### src/rtl/ahfp_accum_stream.sv
// ahfp_accum_stream: streaming IEEE-754 single-precision accumulator that drives an external pipelined FP adder.
// Latency: out_valid rises LATENCY*LATENCY+2 cycles after the in_last accept (51 for LATENCY=7).
// Backpressure: in_ready is high only while accumulating; the result is held in DONE until out_ready.
//
// Ports:
//   clk, reset           clock, synchronous active-high reset
//   in_valid/in_ready    input word handshake; in_data operand, in_last marks the final word of a frame
//   out_valid/out_ready  result handshake; out_data is the frame sum
//   add_a/add_b          operands to the external adder (combinational, zero when not issuing)
//   add_res              adder result, LATENCY cycles after the operands were presented
module ahfp_accum_stream #(
  parameter int LATENCY = 7,
  parameter int SLOT_W  = 3
) (
  input  logic        clk,
  input  logic        reset,
  input  logic        in_valid,
  output logic        in_ready,
  input  logic [31:0] in_data,
  input  logic        in_last,
  output logic        out_valid,
  input  logic        out_ready,
  output logic [31:0] out_data,
  output logic [31:0] add_a,
  output logic [31:0] add_b,
  input  logic [31:0] add_res
);

  typedef enum logic [1:0] {ACC, WAIT, DRAIN, DONE} state_t;

  localparam logic [SLOT_W-1:0] SLOT_MAX = SLOT_W'(LATENCY - 1);
  localparam logic [SLOT_W-1:0] IDX_ONE  = SLOT_W'(1);
  localparam logic [SLOT_W:0]   DCNT_LAT = (SLOT_W + 1)'(LATENCY);
  localparam logic [SLOT_W:0]   DCNT_ONE = (SLOT_W + 1)'(1);

  state_t             r_state;
  state_t             w_state_nxt;
  logic [SLOT_W-1:0]  r_slot;
  logic [LATENCY-1:0] r_fl;                  // one bit per adder stage: result in flight
  logic [31:0]        r_partial [LATENCY];   // one partial sum per adder slot
  logic [SLOT_W-1:0]  r_idx;                 // next partial to fold in during DRAIN
  logic [SLOT_W:0]    r_dcnt;                // cycles since the last DRAIN issue
  logic [31:0]        r_out_data;

  logic               w_accept;
  logic [31:0]        w_cur;
  logic               w_first;
  logic               w_capture;
  logic               w_final;
  logic [SLOT_W-1:0]  w_idx_nxt;
  logic               w_acc_phase;

  assign in_ready    = (r_state == ACC);
  assign out_valid   = (r_state == DONE);
  assign out_data    = r_out_data;
  assign w_accept    = in_valid & in_ready;
  assign w_acc_phase = (r_state == ACC) || (r_state == WAIT);

  // The slot period equals the adder latency, so a result always lands back on
  // the slot that issued it; when it lands it supersedes the stale stored value.
  assign w_cur = r_fl[LATENCY-1] ? add_res : r_partial[r_slot];

  // DRAIN: first cycle folds partial[0] with partial[1]; afterwards each add is
  // captured exactly LATENCY cycles after issue and the next one chains off add_res.
  assign w_first   = (r_state == DRAIN) && (r_dcnt == '0);
  assign w_capture = (r_state == DRAIN) && (r_dcnt == DCNT_LAT);
  assign w_final   = w_capture && (r_idx == SLOT_MAX);
  assign w_idx_nxt = r_idx + IDX_ONE;

  always_comb begin
    w_state_nxt = r_state;
    add_a       = 32'h0;
    add_b       = 32'h0;
    case (r_state)
      ACC: begin
        if (w_accept) begin
          add_a = in_data;
          add_b = w_cur;
          if (in_last) w_state_nxt = WAIT;
        end
      end
      WAIT: begin
        // Only the oldest stage may still be set; it is written back this cycle,
        // so every partial is settled by the first DRAIN cycle.
        if (r_fl[LATENCY-2:0] == '0) w_state_nxt = DRAIN;
      end
      DRAIN: begin
        if (w_first) begin
          add_a = r_partial[0];
          add_b = r_partial[r_idx];
        end else if (w_capture) begin
          if (w_final) begin
            w_state_nxt = DONE;
          end else begin
            add_a = add_res;
            add_b = r_partial[w_idx_nxt];
          end
        end
      end
      DONE: begin
        if (out_ready) w_state_nxt = ACC;
      end
      default: w_state_nxt = ACC;
    endcase
  end

  always_ff @(posedge clk) begin
    if (reset) begin
      r_state    <= ACC;
      r_slot     <= '0;
      r_fl       <= '0;
      r_idx      <= '0;
      r_dcnt     <= '0;
      r_out_data <= 32'h0;
      for (int i = 0; i < LATENCY; i++) r_partial[i] <= 32'h0;
    end else begin
      r_state <= w_state_nxt;
      r_fl    <= {r_fl[LATENCY-2:0], w_accept};

      if (w_acc_phase) begin
        r_slot <= (r_slot == SLOT_MAX) ? '0 : r_slot + IDX_ONE;
        // An accepted word keeps the slot value in flight; only a returning
        // result with nothing new to add is parked in the partial array.
        if (!w_accept && r_fl[LATENCY-1]) r_partial[r_slot] <= add_res;
      end

      if (r_state == WAIT) begin
        r_dcnt <= '0;
        r_idx  <= IDX_ONE;
      end else if (r_state == DRAIN) begin
        if (w_capture) begin
          r_dcnt <= DCNT_ONE;
          r_idx  <= w_idx_nxt;
        end else begin
          r_dcnt <= r_dcnt + DCNT_ONE;
        end
        if (w_final) r_out_data <= add_res;
      end

      if ((r_state == DONE) && out_ready) begin
        r_slot <= '0;
        for (int i = 0; i < LATENCY; i++) r_partial[i] <= 32'h0;
      end
    end
  end

endmodule

### config.mk
export PLATFORM = ihp-sg13g2
export DESIGN_NAME = ahfp_accum_stream
export DESIGN_NICKNAME = d
export VERILOG_FILES = /design/src/rtl/ahfp_accum_stream.sv
export SDC_FILE = /design/constraint.sdc
export NUM_CORES = 1
export LEC_CHECK = 0
export BUFFER_PORTS_ARGS = -buffer_cell sg13g2_buf_2
export CELL_PAD_IN_SITES_DETAIL_PLACEMENT = 1
export CELL_PAD_IN_SITES_GLOBAL_PLACEMENT = 1
export CORE_MARGIN = 22
export CORE_UTILIZATION = 45
export CTS_CLUSTER_SIZE = 8
export DETAILED_ROUTE_END_ITERATION = 10
export PLACE_DENSITY_LB_ADDON = 0.1
export REMOVE_ABC_BUFFERS = 1
export SYNTH_ARGS = -nofsm -noshare
export SYNTH_HDL_FRONTEND = slang
export SYNTH_SLANG_ARGS = --single-unit
### constraint.sdc
create_clock -name clk -period 2 [get_ports clk]
set_clock_uncertainty 0.2 [all_clocks]
set_input_delay 0.3 -clock clk [delete_from_list [all_inputs] [get_ports clk]]
set_output_delay 0.3 -clock clk [all_outputs]
set_load 0.03 [all_outputs]
### ihp-sg13g2_excerpts/config.mk
# Some lines of ihp-sg13g2/config.mk
# The design's config.mk overrides what is set with ?=.
export DONT_USE_CELLS += \
sg13g2_lgcp_1 \
sg13g2_sighold \
sg13g2_slgcp_1 \
sg13g2_dfrbp_2
export IO_PLACER_V ?= Metal2
export IO_PLACER_H ?= Metal3
export MIN_ROUTING_LAYER    ?= Metal2
export MAX_ROUTING_LAYER    ?= Metal5
### ihp-sg13g2_excerpts/tech.lef
# Some lines of ihp-sg13g2/lef/sg13g2_tech.lef
LAYER Metal2
  TYPE ROUTING ;
  DIRECTION VERTICAL ;
  PITCH 0.48 ;
  WIDTH 0.20 ;
END Metal2
LAYER Metal3
  TYPE ROUTING ;
  DIRECTION HORIZONTAL ;
  PITCH 0.42 ;
  WIDTH 0.20 ;
END Metal3
LAYER Metal4
  TYPE ROUTING ;
  DIRECTION VERTICAL ;
  PITCH 0.48 ;
  WIDTH 0.20 ;
END Metal4
LAYER Metal5
  TYPE ROUTING ;
  DIRECTION HORIZONTAL ;
  PITCH 0.42 ;
  WIDTH 0.20 ;
END Metal5
# Some lines of ihp-sg13g2/lef/sg13g2_stdcell.lef
SITE CoreSite
  CLASS CORE ;
  SIZE 0.48 BY 3.78 ;
END CoreSite
### ihp-sg13g2_excerpts/setRC.tcl
# Some lines of ihp-sg13g2/setRC.tcl
# Resistance in kohm and capacitance in pF, per um of wire. Final timing uses extracted values instead.
set_layer_rc -layer Metal2 -resistance 2.53519E-03 -capacitance 1.69121E-04
set_layer_rc -layer Metal3 -resistance 1.54329E-03 -capacitance 1.82832E-04
set_layer_rc -layer Metal4 -resistance 6.31424E-04 -capacitance 1.66454E-04
set_layer_rc -layer Metal5 -resistance 6.84051E-04 -capacitance 8.57431E-05
set_wire_rc -signal -resistance 2.07259E-03 -capacitance 1.73072E-04
set_wire_rc -clock -resistance 2.48603E-03 -capacitance 1.44812E-04
### ihp-sg13g2_excerpts/cells.lib
/* An excerpt, not the whole library; the values are those that the flow read. Cells: for some kinds
   of gate, the type with the most total area after synthesis of the first run. It also covers part
   of the worst setup path after layout of the first run. Some of that path's arcs have their delay
   table, in full. Of an arc's conditions, only those that set its delay on the path are kept.
   Further tables are examples, with their first few index points only. Other cells, attributes and
   tables are omitted. */
/* ihp-sg13g2/lib/sg13g2_stdcell_typ_1p20V_25C.lib */
library (sg13g2_stdcell_typ_1p20V_25C) {
  delay_model : table_lookup;
  capacitive_load_unit (1,pf);
  leakage_power_unit : "1pW";
  time_unit : "1ns";
  voltage_unit : "1V";
  input_threshold_pct_fall : 50;
  input_threshold_pct_rise : 50;
  nom_temperature : 25;
  nom_voltage : 1.2;
  output_threshold_pct_fall : 50;
  output_threshold_pct_rise : 50;
  slew_lower_threshold_pct_fall : 20;
  slew_lower_threshold_pct_rise : 20;
  slew_upper_threshold_pct_fall : 80;
  slew_upper_threshold_pct_rise : 80;
  operating_conditions (sg13g2_stdcell_typ_1p20V_25C) {
    process : 1;
    temperature : 25;
    voltage : 1.2;
  }
  power_lut_template (POWER_7x7ds1) {
    variable_1 : input_transition_time;
    variable_2 : total_output_net_capacitance;
  }
  lu_table_template (TIMING_DELAY_7x7ds1) {
    variable_1 : input_net_transition;
    variable_2 : total_output_net_capacitance;
  }
  power_lut_template (passive_POWER_7x1ds1) {
    variable_1 : input_transition_time;
  }
  cell (sg13g2_a22oi_1) {
    area : 10.8486;
    pin (Y) {
      direction : "output";
      function : "!((A1*A2)+(B1*B2))";
      timing () {
        related_pin : "B2";
        timing_sense : negative_unate;
        timing_type : combinational;
        when : "(A1 * !A2)";
        cell_rise (TIMING_DELAY_7x7ds1) {
          index_1 ("0.0186, 0.0966, 0.174, 0.3294, 0.6408, 1.263, 2.5074");
          index_2 ("0.001, 0.0234, 0.039, 0.0648, 0.108, 0.18, 0.3");
          values ( \
            "0.0488768, 0.181292, 0.271338, 0.41983, 0.66821, 1.08206, 1.77091", \
            "0.0767183, 0.216653, 0.307048, 0.455959, 0.704842, 1.11851, 1.80894", \
            "0.0944001, 0.250369, 0.341671, 0.49049, 0.739276, 1.15394, 1.84245", \
            "0.118289, 0.310258, 0.410019, 0.563008, 0.81227, 1.22599, 1.91567", \
            "0.150558, 0.4019, 0.523683, 0.69707, 0.958837, 1.37604, 2.06512", \
            "0.191179, 0.527392, 0.684325, 0.902302, 1.20882, 1.66016, 2.35871", \
            "0.240286, 0.68933, 0.902984, 1.18863, 1.58235, 2.12844, 2.91052" \
          );
        }
      }
    }
    pin (A1) {
      direction : "input";
      capacitance : 0.00310361;
    }
    pin (A2) {
      direction : "input";
      capacitance : 0.00309569;
    }
    pin (B1) {
      direction : "input";
      capacitance : 0.00303787;
    }
    pin (B2) {
      direction : "input";
      capacitance : 0.00301539;
    }
  }
  cell (sg13g2_buf_16) {
    area : 45.36;
    pin (X) {
      direction : "output";
      function : "A";
      timing () {
        related_pin : "A";
        timing_sense : positive_unate;
        timing_type : combinational;
        cell_rise (TIMING_DELAY_7x7ds1) {
          index_1 ("0.0186, 0.0966, 0.174, 0.3294, 0.6408, 1.263, 2.5074");
          index_2 ("0.001, 0.3744, 0.624, 1.0368, 1.728, 2.88, 4.8");
          values ( \
            "0.0559696, 0.129942, 0.174003, 0.246122, 0.366899, 0.567565, 0.901839", \
            "0.09361, 0.168776, 0.212744, 0.284899, 0.405533, 0.606663, 0.940961", \
            "0.118026, 0.195208, 0.238981, 0.311206, 0.431669, 0.632459, 0.966917", \
            "0.153532, 0.234971, 0.278392, 0.350112, 0.470125, 0.670778, 1.00496", \
            "0.20233, 0.294003, 0.336776, 0.408536, 0.527923, 0.72739, 1.06152", \
            "0.267844, 0.375442, 0.419163, 0.490642, 0.60992, 0.808407, 1.14129", \
            "0.357741, 0.487835, 0.534002, 0.609052, 0.728364, 0.926306, 1.25873" \
          );
        }
      }
    }
    pin (A) {
      direction : "input";
      capacitance : 0.0170499;
    }
  }
  cell (sg13g2_dfrbpq_1) {
    area : 48.9888;
    cell_leakage_power : 510.516;
    pin (Q) {
      direction : "output";
      function : "IQ";
    }
    pin (CLK) {
      direction : "input";
      capacitance : 0.00276968;
      internal_power () {
        rise_power (passive_POWER_7x1ds1) {
          index_1 ("0.0186, 0.0966, 0.174");
          values ( \
            "0.0110468, 0.0106605, 0.0106869" \
          );
        }
      }
    }
    pin (D) {
      direction : "input";
      capacitance : 0.00141962;
    }
    pin (RESET_B) {
      direction : "input";
      capacitance : 0.00508666;
    }
    ff (IQ,IQN) {
      clear : "RESET_B'";
      clocked_on : "CLK";
      next_state : "D";
    }
  }
  cell (sg13g2_mux4_1) {
    area : 38.1024;
    cell_leakage_power : 464.975;
    pin (X) {
      direction : "output";
      function : "(A0*(!S0*!S1))+(A1*(S0*!S1))+(A2*(!S0*S1))+(A3*(S0*S1))";
      internal_power () {
        related_pin : "S1";
        rise_power (POWER_7x7ds1) {
          index_1 ("0.0186, 0.0966, 0.174");
          index_2 ("0.001, 0.0234, 0.039");
          values ( \
            "0.00743647, 0.00773567, 0.00778137", \
            "0.00772987, 0.00809227, 0.00811607", \
            "0.00800182, 0.00827592, 0.00834792" \
          );
        }
      }
    }
    pin (A0) {
      direction : "input";
      capacitance : 0.0027824;
    }
    pin (A1) {
      direction : "input";
      capacitance : 0.00275974;
    }
    pin (A2) {
      direction : "input";
      capacitance : 0.00278105;
    }
    pin (A3) {
      direction : "input";
      capacitance : 0.00284281;
    }
    pin (S0) {
      direction : "input";
      capacitance : 0.00824878;
    }
    pin (S1) {
      direction : "input";
      capacitance : 0.00501805;
    }
  }
  cell (sg13g2_nand2_1) {
    area : 7.2576;
    cell_leakage_power : 81.2456;
    pin (Y) {
      direction : "output";
      function : "!(A*B)";
    }
    pin (A) {
      direction : "input";
      capacitance : 0.00288593;
    }
    pin (B) {
      direction : "input";
      capacitance : 0.00297812;
    }
  }
  cell (sg13g2_o21ai_1) {
    area : 9.072;
    cell_leakage_power : 126.64;
    pin (Y) {
      direction : "output";
      function : "!((A1+A2)*B1)";
    }
    pin (A1) {
      direction : "input";
      capacitance : 0.00337155;
    }
    pin (A2) {
      direction : "input";
      capacitance : 0.0033406;
    }
    pin (B1) {
      direction : "input";
      capacitance : 0.00320963;
    }
  }
}
## The excerpt's cells in the synthesized netlist of the first run

Cells by type:

| cell type | count | total area (µm²) |
|---|---|---|
| dfrbpq_1 | 310 | 15186.5 |
| mux4_1 | 115 | 4381.8 |
| nand2_1 | 597 | 4332.8 |
| o21ai_1 | 299 | 2712.5 |
| a22oi_1 | 83 | 900.4 |
| buf_16 | 2 | 90.7 |
| other types (28) | 704 | 9523.8 |
| total | 2110 | 37128.6 |

## Cell delays on the worst setup path of the routed design of the first run

Extracted parasitics: loads include the wires, and delays are computed at the effective capacitance, not at the whole load.

| launch | value |
|---|---|
| path kind | flip-flop to output port |
| launch clock arrival | 0.2758 ns |

Arcs:

| cell type | pins | edge in and out | input wire delay (ns) | input slew (ns) | load (pF) | cell delay (ns) |
|---|---|---|---|---|---|---|
| dfrbpq_2 | CLK->Q | rise->rise | 0.0000 | 0.0250 | 0.0287 | 0.2138 |
| buf_8 | A->X | rise->rise | 0.0001 | 0.0693 | 0.0708 | 0.1074 |
| buf_8 | A->X | rise->rise | 0.0013 | 0.0483 | 0.0184 | 0.0771 |
| buf_16 | A->X | rise->rise | 0.0002 | 0.0238 | 0.1365 | 0.0838 |
| buf_16 | A->X | rise->rise | 0.0026 | 0.0466 | 0.0401 | 0.0772 |
| mux2_1 | S->X | rise->fall | 0.0003 | 0.0248 | 0.0134 | 0.1778 |
| a22oi_1 | B2->Y | fall->rise | 0.0002 | 0.0649 | 0.0079 | 0.1075 |
| o21ai_1 | B1->Y | rise->fall | 0.0001 | 0.1087 | 0.0069 | 0.0838 |
| o21ai_1 | A2->Y | fall->rise | 0.0001 | 0.0684 | 0.0045 | 0.1026 |
| nand3_1 | B->Y | rise->fall | 0.0000 | 0.0854 | 0.0068 | 0.1126 |
| buf_2 | A->X | fall->fall | 0.0001 | 0.0830 | 0.0332 | 0.1346 |

| at the end point | value |
|---|---|
| data arrival time | 1.5596 ns |
| data required time | 1.5000 ns |
| slack | -0.0596 ns |

==> results of run 1 <==
-- layout by cell type, fill, tap and decap left out, drive strengths merged --
cell and n:
nand4 1, dfrbpq 310, nand3b 3, nor3 5
xnor2 2, a21o 3, mux4 115, dlygate4sd3 22
or3 3, a221oi 7, buf 606, or4 1
nand2 597, nand3 19, o21ai 299, a21oi 53
nor2b 27, nand2b 28, inv 21, mux2 234
tiehi 310, nor2 24, and2 6, nor4 3
and4 1, a22oi 83, xor2 1
-- cells by family (layout without fill, tap and decap cells) --
kind of cell	Yosys count	in the layout	share of synthesized area [%]
xor gates and xnor gates	3	3	0.117
buffers and inverters	284	649	9.59
muxes	349	349	23.2
other	1	310	0.0195
DFF	310	310	40.9
and+or+nand+nor	718	718	14.7
AOI/OAI and AO/OA	445	445	11.4
-- state kept, by name, indices dropped and copies added, names as in the netlist, named ones only --
name	cells
out_data	32
r_slot	3
r_state	2
r_dcnt	4
r_idx	3
r_partial	256
r_fl	7
-- timing repair --
| action | 4_1_cts | 5_1_grt |
|---|---|---|
| setup endpoints to repair | 64 | 77 |
| resized for setup | 131 | 82 |
| endpoints found under the hold margin | 24 | 0 |
| pin swaps | 32 | 30 |
| setup buffers | 19 | 28 |
| hold buffers | 22 | 0 |
-- how the worst max path moves through the flow --
stage | endpoint | slack [ns] | cells past startpoint
6_report | add_b[5] | -0.06 | 10
5_1_grt | add_b[5] | -0.19 | 10
4_1_cts | add_b[2] | -0.11 | 10
3_5_place_dp | add_b[27] | -0.1 | 9
3_3_place_gp | r_partial[1][31] | 0.07 | 8
2_1_floorplan | r_partial[2][0] | -3.50 | 4
-- cell usage after synthesis, drive strengths merged (5+ instances only) --
library cell / instances
a221oi: 7
nor2b: 27
nand2: 597
inv: 20
mux2: 234
nor3: 5
and2: 6
nand2b: 28
a22oi: 83
nand3: 19
dfrbpq: 310
mux4: 115
nor2: 24
buf: 264
o21ai: 299
a21oi: 53
-- final cells by class --
cell class                 count  area, sq um
clock buffer                  49         2220
multi-input combinational   1515        18400
clock inverter                 1         7.26
timing repair buffer         579         6780
fill                        5239        36400
sequential                   310        15200
inverter                      20          109
tie                          310         2250
-- report_power, final --
group / total (W) / switching, W / internal, W
registers: 0.00846 / 0.0000255 / 0.00844
clock network: 0.00555 / 0.00198 / 0.00357
logic: 0.00132 / 0.000656 / 0.000668
-- per-layer routing --
layer,up-vias,track usage [%],wire (microns)
Metal2,8077,28.2,51700
Metal5,-,0,9
Metal4,4,0.219,3040
Metal1,8759,-,-
Metal3,398,16.7,40400
-- worst min-delay path: stages --
cell and delay (ns):
buf_2 0.08, nand2_1 0.04, a21oi_1 0.05
-- stage by stage --
stage | cell area (sq um) | util [%] | std cells | total power [W]
after detailed placement | 40600 | 49.9 | 2668 | 0.00973
after CTS | 44200 | 54.3 | 2759 | 0.0153
after global placement | 40600 | 49.9 | 2666 | 0.00971
final | 45000 | 55.3 | 2784 | 0.0153
after floorplan | 35900 | - | 2155 | 0.00936
after global routing | 45000 | 55.3 | 2784 | 0.0157
==> results.md, run 1 <==
- Top cells by area, synth: dfrbpq_1 41%, mux4_1 12%, nand2_1 12%, mux2_1 11%, o21ai_1 7.3%
- Crit path time final: 2.06 ns
- Hold path cells: 3
- Post-DP HPWL: 72600 microns
- Reg2reg start: r_state[1]
- CTS Sinks: 310
- Die Span X: 331 microns
- Synthesized instance count: 2110
- Grt ovf: 0
- TNS Setup: -0.377 ns
- Initial drt markers: 908
- Final hold violations: 0
- H-tree depth: 3
- Largest net degree at the start of global routing: 9
- Initial Util: 45.6%
- Avg Inst Size Synth: 17.6 sq um
- Synth warn: 1
- Hold Path Class: primary input to register
- Fin. max-slew vios: 0
- Status: complete, but fails checks
- Flops & latches, synth: 310
- Vias: 17200
- CP Launch Point: r_idx[1]
- Num rows: 75
- Final hold slack: 0.0433 ns
- Hold EP: out_data[10]
- # Taps: 0
- Count of different cell masters after synthesis: 34
- Max-Cap Viols: 0
- Initial antenna violation count: 0
- Post-route DRC: 0
- Crit-path slowest cell: dfrbpq_2
- Antenna Cells: 0
- Main flop type after synthesis: dfrbpq_1
- WP data required: 1.50 ns
- Max-fanout violation count: 0
- Worst VDD drop: 20.2 mV
- Die height: 331 microns
- Worst slack at placement: -0.0951 ns
- I/O Buffers: 166
- CP Capture Type: output pin
- Post-synth top area share: 40.9%
- Worst path cell trace: buf_8 > buf_8 > buf_16 > buf_16 > mux2_1 > a22oi_1 > o21ai_1 > o21ai_1 > nand3_1 > buf_2
- Reg2reg path depth: 10
- Core footprint: 0.0814 sq mm
- Hold_sp: add_res[10]
- R2r endpoint: r_partial[2][12]
- Fin crit share: 103%
- Routed Antenna Nets: 0
- Vias in the first global route: 17900
- Layout Nets: 2853
- Final setup violation count: 13
- Failing checks: negative setup slack
- First-pass GRT wire length: 140000 microns
- Syn-to-layout area delta: 21.2%
- DR WL/cell: 34.2 microns
- TritonCTS clock tree: built
- Max transition margin: 88.5%
- Fraction of layout cells with a size suffix above 1: 15.4%
- RSZ-0062 raised after global routing: yes
- Setup CP Type: register to output pin
- Critical path's top delay family: buffers and inverters
- Final GP Congestion: 0.516
- Slowest cell delay on critical path: 0.21 ns
- Critical Path Fanout Max: 8
- Die ar.: 0.110 sq mm
- Drt pass-1 iters: 5
- Worst skew pair latency: 0.28 ns
- Critical path arrival: 1.56 ns
- # IOs: 167
- GRT Total Usage: 11.0%
- Power per cell area: 341 mW/mm^2
- Worst Setup Slack, final: -0.0595 ns
- Detailed-route wire length: 95100 microns
- Actual slew at the worst max-slew pin: 0.289 ns
- Worst path bufs/invs: 5
- Worst R2R Setup Slack: 0.12 ns
- Post-synthesis sequential area ratio: 40.9%
- Clock Path Buffers: 3
- Mapped cell area: 0.0371 sq mm
- Number of buffers created by CTS: 48
- Leak: 2320 nW
- Clk root buf: buf_16
- Via/cell ratio: 6.19
- CP Launch Type: register
- Cell taking the most area after synthesis: dfrbpq_1
- Fmax: 486 MHz
- Worst-path clk slew: 0.03 ns
Power figures use the tool's default switching activity.
==> inputs of run 2 (changes only) <==
HOLD_SLACK_MARGIN = 0.15   (was not set)
==> run 2 against run 1 <==
- the run still ends with negative setup slack unresolved
- first-iteration DRC count fell by 2.5%
- total power increased by 0.24%
- fmax decreased by 1.3%
- final cell count grew 8.4%
- count of clock-buffer cells in the layout unchanged
- via count rose by 7.0%
- largest cell class unchanged
- highest routed layer unchanged
==> results.md, run 2 (synthesized netlist as in run 1, its figures left out) <==
- Worst VDD drop: 15.3 mV (-24%)
- GR peak layer: Metal2
- Crit path time final: 2.09 ns (+0.0266 ns)
- Initial drt markers: 885 (-2.5%)
- Grt ovf: 0 (unchanged)
- Syn-to-layout area delta: 32.1%
- Die ar.: 0.110 sq mm (unchanged)
- Core footprint: 0.0814 sq mm (unchanged)
- GRT Total Usage: 11.5% (+0.56 points)
- First-pass GRT wire length: 149000 microns (+5.9%)
- # IOs: 167 (unchanged)
- Metal2 Use GR: 29.7% (+1.5 points)
- Hold EP: out_data[10]
- Fin. max-slew vios: 0 (unchanged)
- Critical path arrival: 1.59 ns (+0.03 ns)
- Metal4 GRT Util: 0.335% (+0.12 points)
- Clock Path Buffers: 3 (unchanged)
- Final GP Congestion: 0.516 (unchanged)
- # Taps: 0 (unchanged)
- Hold_sp: out_data[10]
- Fmax: 479 MHz (-1.3%)
- Hold Path Class: register to register
- Initial antenna violation count: 0 (unchanged)
- DR WL/cell: 33.3 microns (-2.4%)
- Antenna Cells: 0 (unchanged)
- CP Capture Type: output pin
- Final hold violations: 0 (unchanged)
- WP data required: 1.50 ns (about the same)
- Die height: 331 microns (unchanged)
- Vias in the first global route: 19100 (+6.7%)
- Actual slew at the worst max-slew pin: 0.284 ns (-0.00509 ns)
- Final hold slack: 0.107 ns (+0.0636 ns)
- Worst Setup Slack, final: -0.0862 ns (-0.0266 ns)
- Commonest non-fill, non-tap cell in the layout: nand2_1
- Leak: 2120 nW (-8.7%)
- Layout Nets: 3086 (+8.2%)
- Vias: 18400 (+7.0%)
- Post-placement cell area: 0.0406 sq mm (unchanged)
- CTS Sinks: 310 (unchanged)
- Top reg by flops: r_partial
- Layout fillers: 5112 (-2.4%)
- Critical Path Fanout Max: 6 (-2)
- Max FFs per register: 256 (unchanged)
- RSZ-0062 raised after global routing: yes
- Clock power frac: 36.2% (about the same)
- Largest net degree at the start of global routing: 9 (unchanged)
- Hold path cells: 2 (-1)
- Number of buffers created by CTS: 48 (unchanged)
- Worst path cell trace: buf_8 > buf_16 > buf_1 > mux2_1 > mux4_1 > a22oi_1 > o21ai_1 > buf_2
- Post-DP HPWL: 72600 microns (unchanged)
- H-tree depth: 3 (unchanged)
- Max-fanout violation count: 0 (unchanged)
- Power per cell area: 314 mW/mm^2 (-8.0%)
- Post-route DRC: 0 (unchanged)
- Max-Cap Viols: 0 (unchanged)
- Multi-input logic area: 0.0184 sq mm (about the same)
- Pwr Total: 0.0154 W (+0.24%)
- Reg2reg path depth: 8 (-2)
- Fraction of layout cells with a size suffix above 1: 14.6% (-0.89 points)
- Failing checks: negative setup slack
- Fin crit share: 104% (+1.3 points)
- TNS Setup: -0.771 ns (-0.394 ns)
- Status: complete, but fails checks
- Sw frac: 17.4% (+0.054 points)
- Clk root buf: buf_16
- Worst skew pair latency: 0.28 ns (about the same)
- Int Pwr: 0.0127 W (+0.18%)
- Setup CP Type: register to output pin
- Final core area utilization: 60.3% (+5.0 points)
- Crit-path slowest cell: dfrbpq_2
- Design area: 0.0490 sq mm (+9.0%)
- Metal3 global-route usage: 17.4% (+0.70 points)
- Routed Antenna Nets: 0 (unchanged)
- Reg2reg start: r_dcnt[1]
- Final setup violation count: 21 (+8)
- Detailed-route wire length: 101000 microns (+5.7%)
- Commonest non-fill, non-tap cells in the layout: 591 x nand2_1, 310 x tiehi, 301 x dfrbpq_1
- I/O Buffers: 166 (unchanged)
- Slowest cell delay on critical path: 0.22 ns (about the same)
- Combinational power share: 8.8% (+0.2 points)
- CP Launch Type: register
- Worst-path clk slew: 0.03 ns (about the same)
- Max transition margin: 88.7% (+0.20 points)
- Via/cell ratio: 6.11 (-1.3%)
- Reg power frac: 55.0% (-0.2 points)
- Die Span X: 331 microns (unchanged)
- Num rows: 75 (unchanged)
- Drt pass-1 iters: 5 (unchanged)
- Worst R2R Setup Slack: 0.09 ns (-0.03 ns)
- TritonCTS clock tree: built
- Switch Pwr: 0.00268 W (+0.55%)
- R2r endpoint: out_data[16]
- Storage cell area: 0.0152 sq mm (about the same)
- Initial Util: 45.6% (unchanged)
-- run 2: timing repair --
item,CTS,global route
setup buffers,19,31
hold buffers,253,0
setup endpoints to repair,64,170
endpoints found under the hold margin,244,0
gates resized for setup,131,105
pin swaps,32,45
-- run 2: worst max-delay path by stage --
stage / to / start / slack [ns] / depth (start not counted)
2_1_floorplan: r_partial[2][0] / r_state[1] / -3.50 / 4
3_3_place_gp: r_partial[1][31] / reset / 0.07 / 8
3_5_place_dp: add_b[27] / r_idx[1] / -0.1 / 9
4_1_cts: add_b[2] / r_idx[1] / -0.11 / 10
5_1_grt: add_b[29] / r_idx[1] / -0.20 / 9
6_report: add_b[17] / r_idx[1] / -0.09 / 8
-- run 2: cell type report --
class                      count  area share [%]
multi-input combinational   1515            37.6
sequential                   310            31.0
timing repair buffer         812            22.1
tie                          310            4.59
clock buffer                  49            4.53
inverter                      20           0.222
clock inverter                 1          0.0148
-- run 2: routing by layer --
metal | vias to the layer above | part of all wire [%] | routed length (microns)
Metal1 | 9228 | - | -
Metal2 | 8736 | 55 | 55300
Metal3 | 470 | 42 | 41900
Metal4 | 4 | 3.3 | 3290
Metal5 | - | 0.020 | 20
-- run 2: worst max-delay path, delay by kind of cell, from the launching register on --
| family | cells | cell delay, ns |
|---|---|---|
| mux | 2 | 0.43 |
| flops | 1 | 0.22 |
| buf+inv | 4 | 0.48 |
| compound gates | 2 | 0.18 |
-- run 2: power groups by stage --
stage	Combinational [W]	Sequential [W]	Clock [W]
after floorplan	0.000758	0.00860	0
after global placement	0.00119	0.00852	0
after detailed placement	0.00120	0.00853	0
after CTS	0.00128	0.00846	0.00560
after global routing	0.00144	0.00846	0.00583
final	0.00135	0.00846	0.00556
-- run 2: through the flow --
step	setup slack (ns)	std cells
6_report	-0.0862	3017
3_5_place_dp	-0.0951	2668
2_1_floorplan	-3.50	2155
3_3_place_gp	0.0710	2666
4_1_cts	-0.111	2990
5_1_grt	-0.203	3017
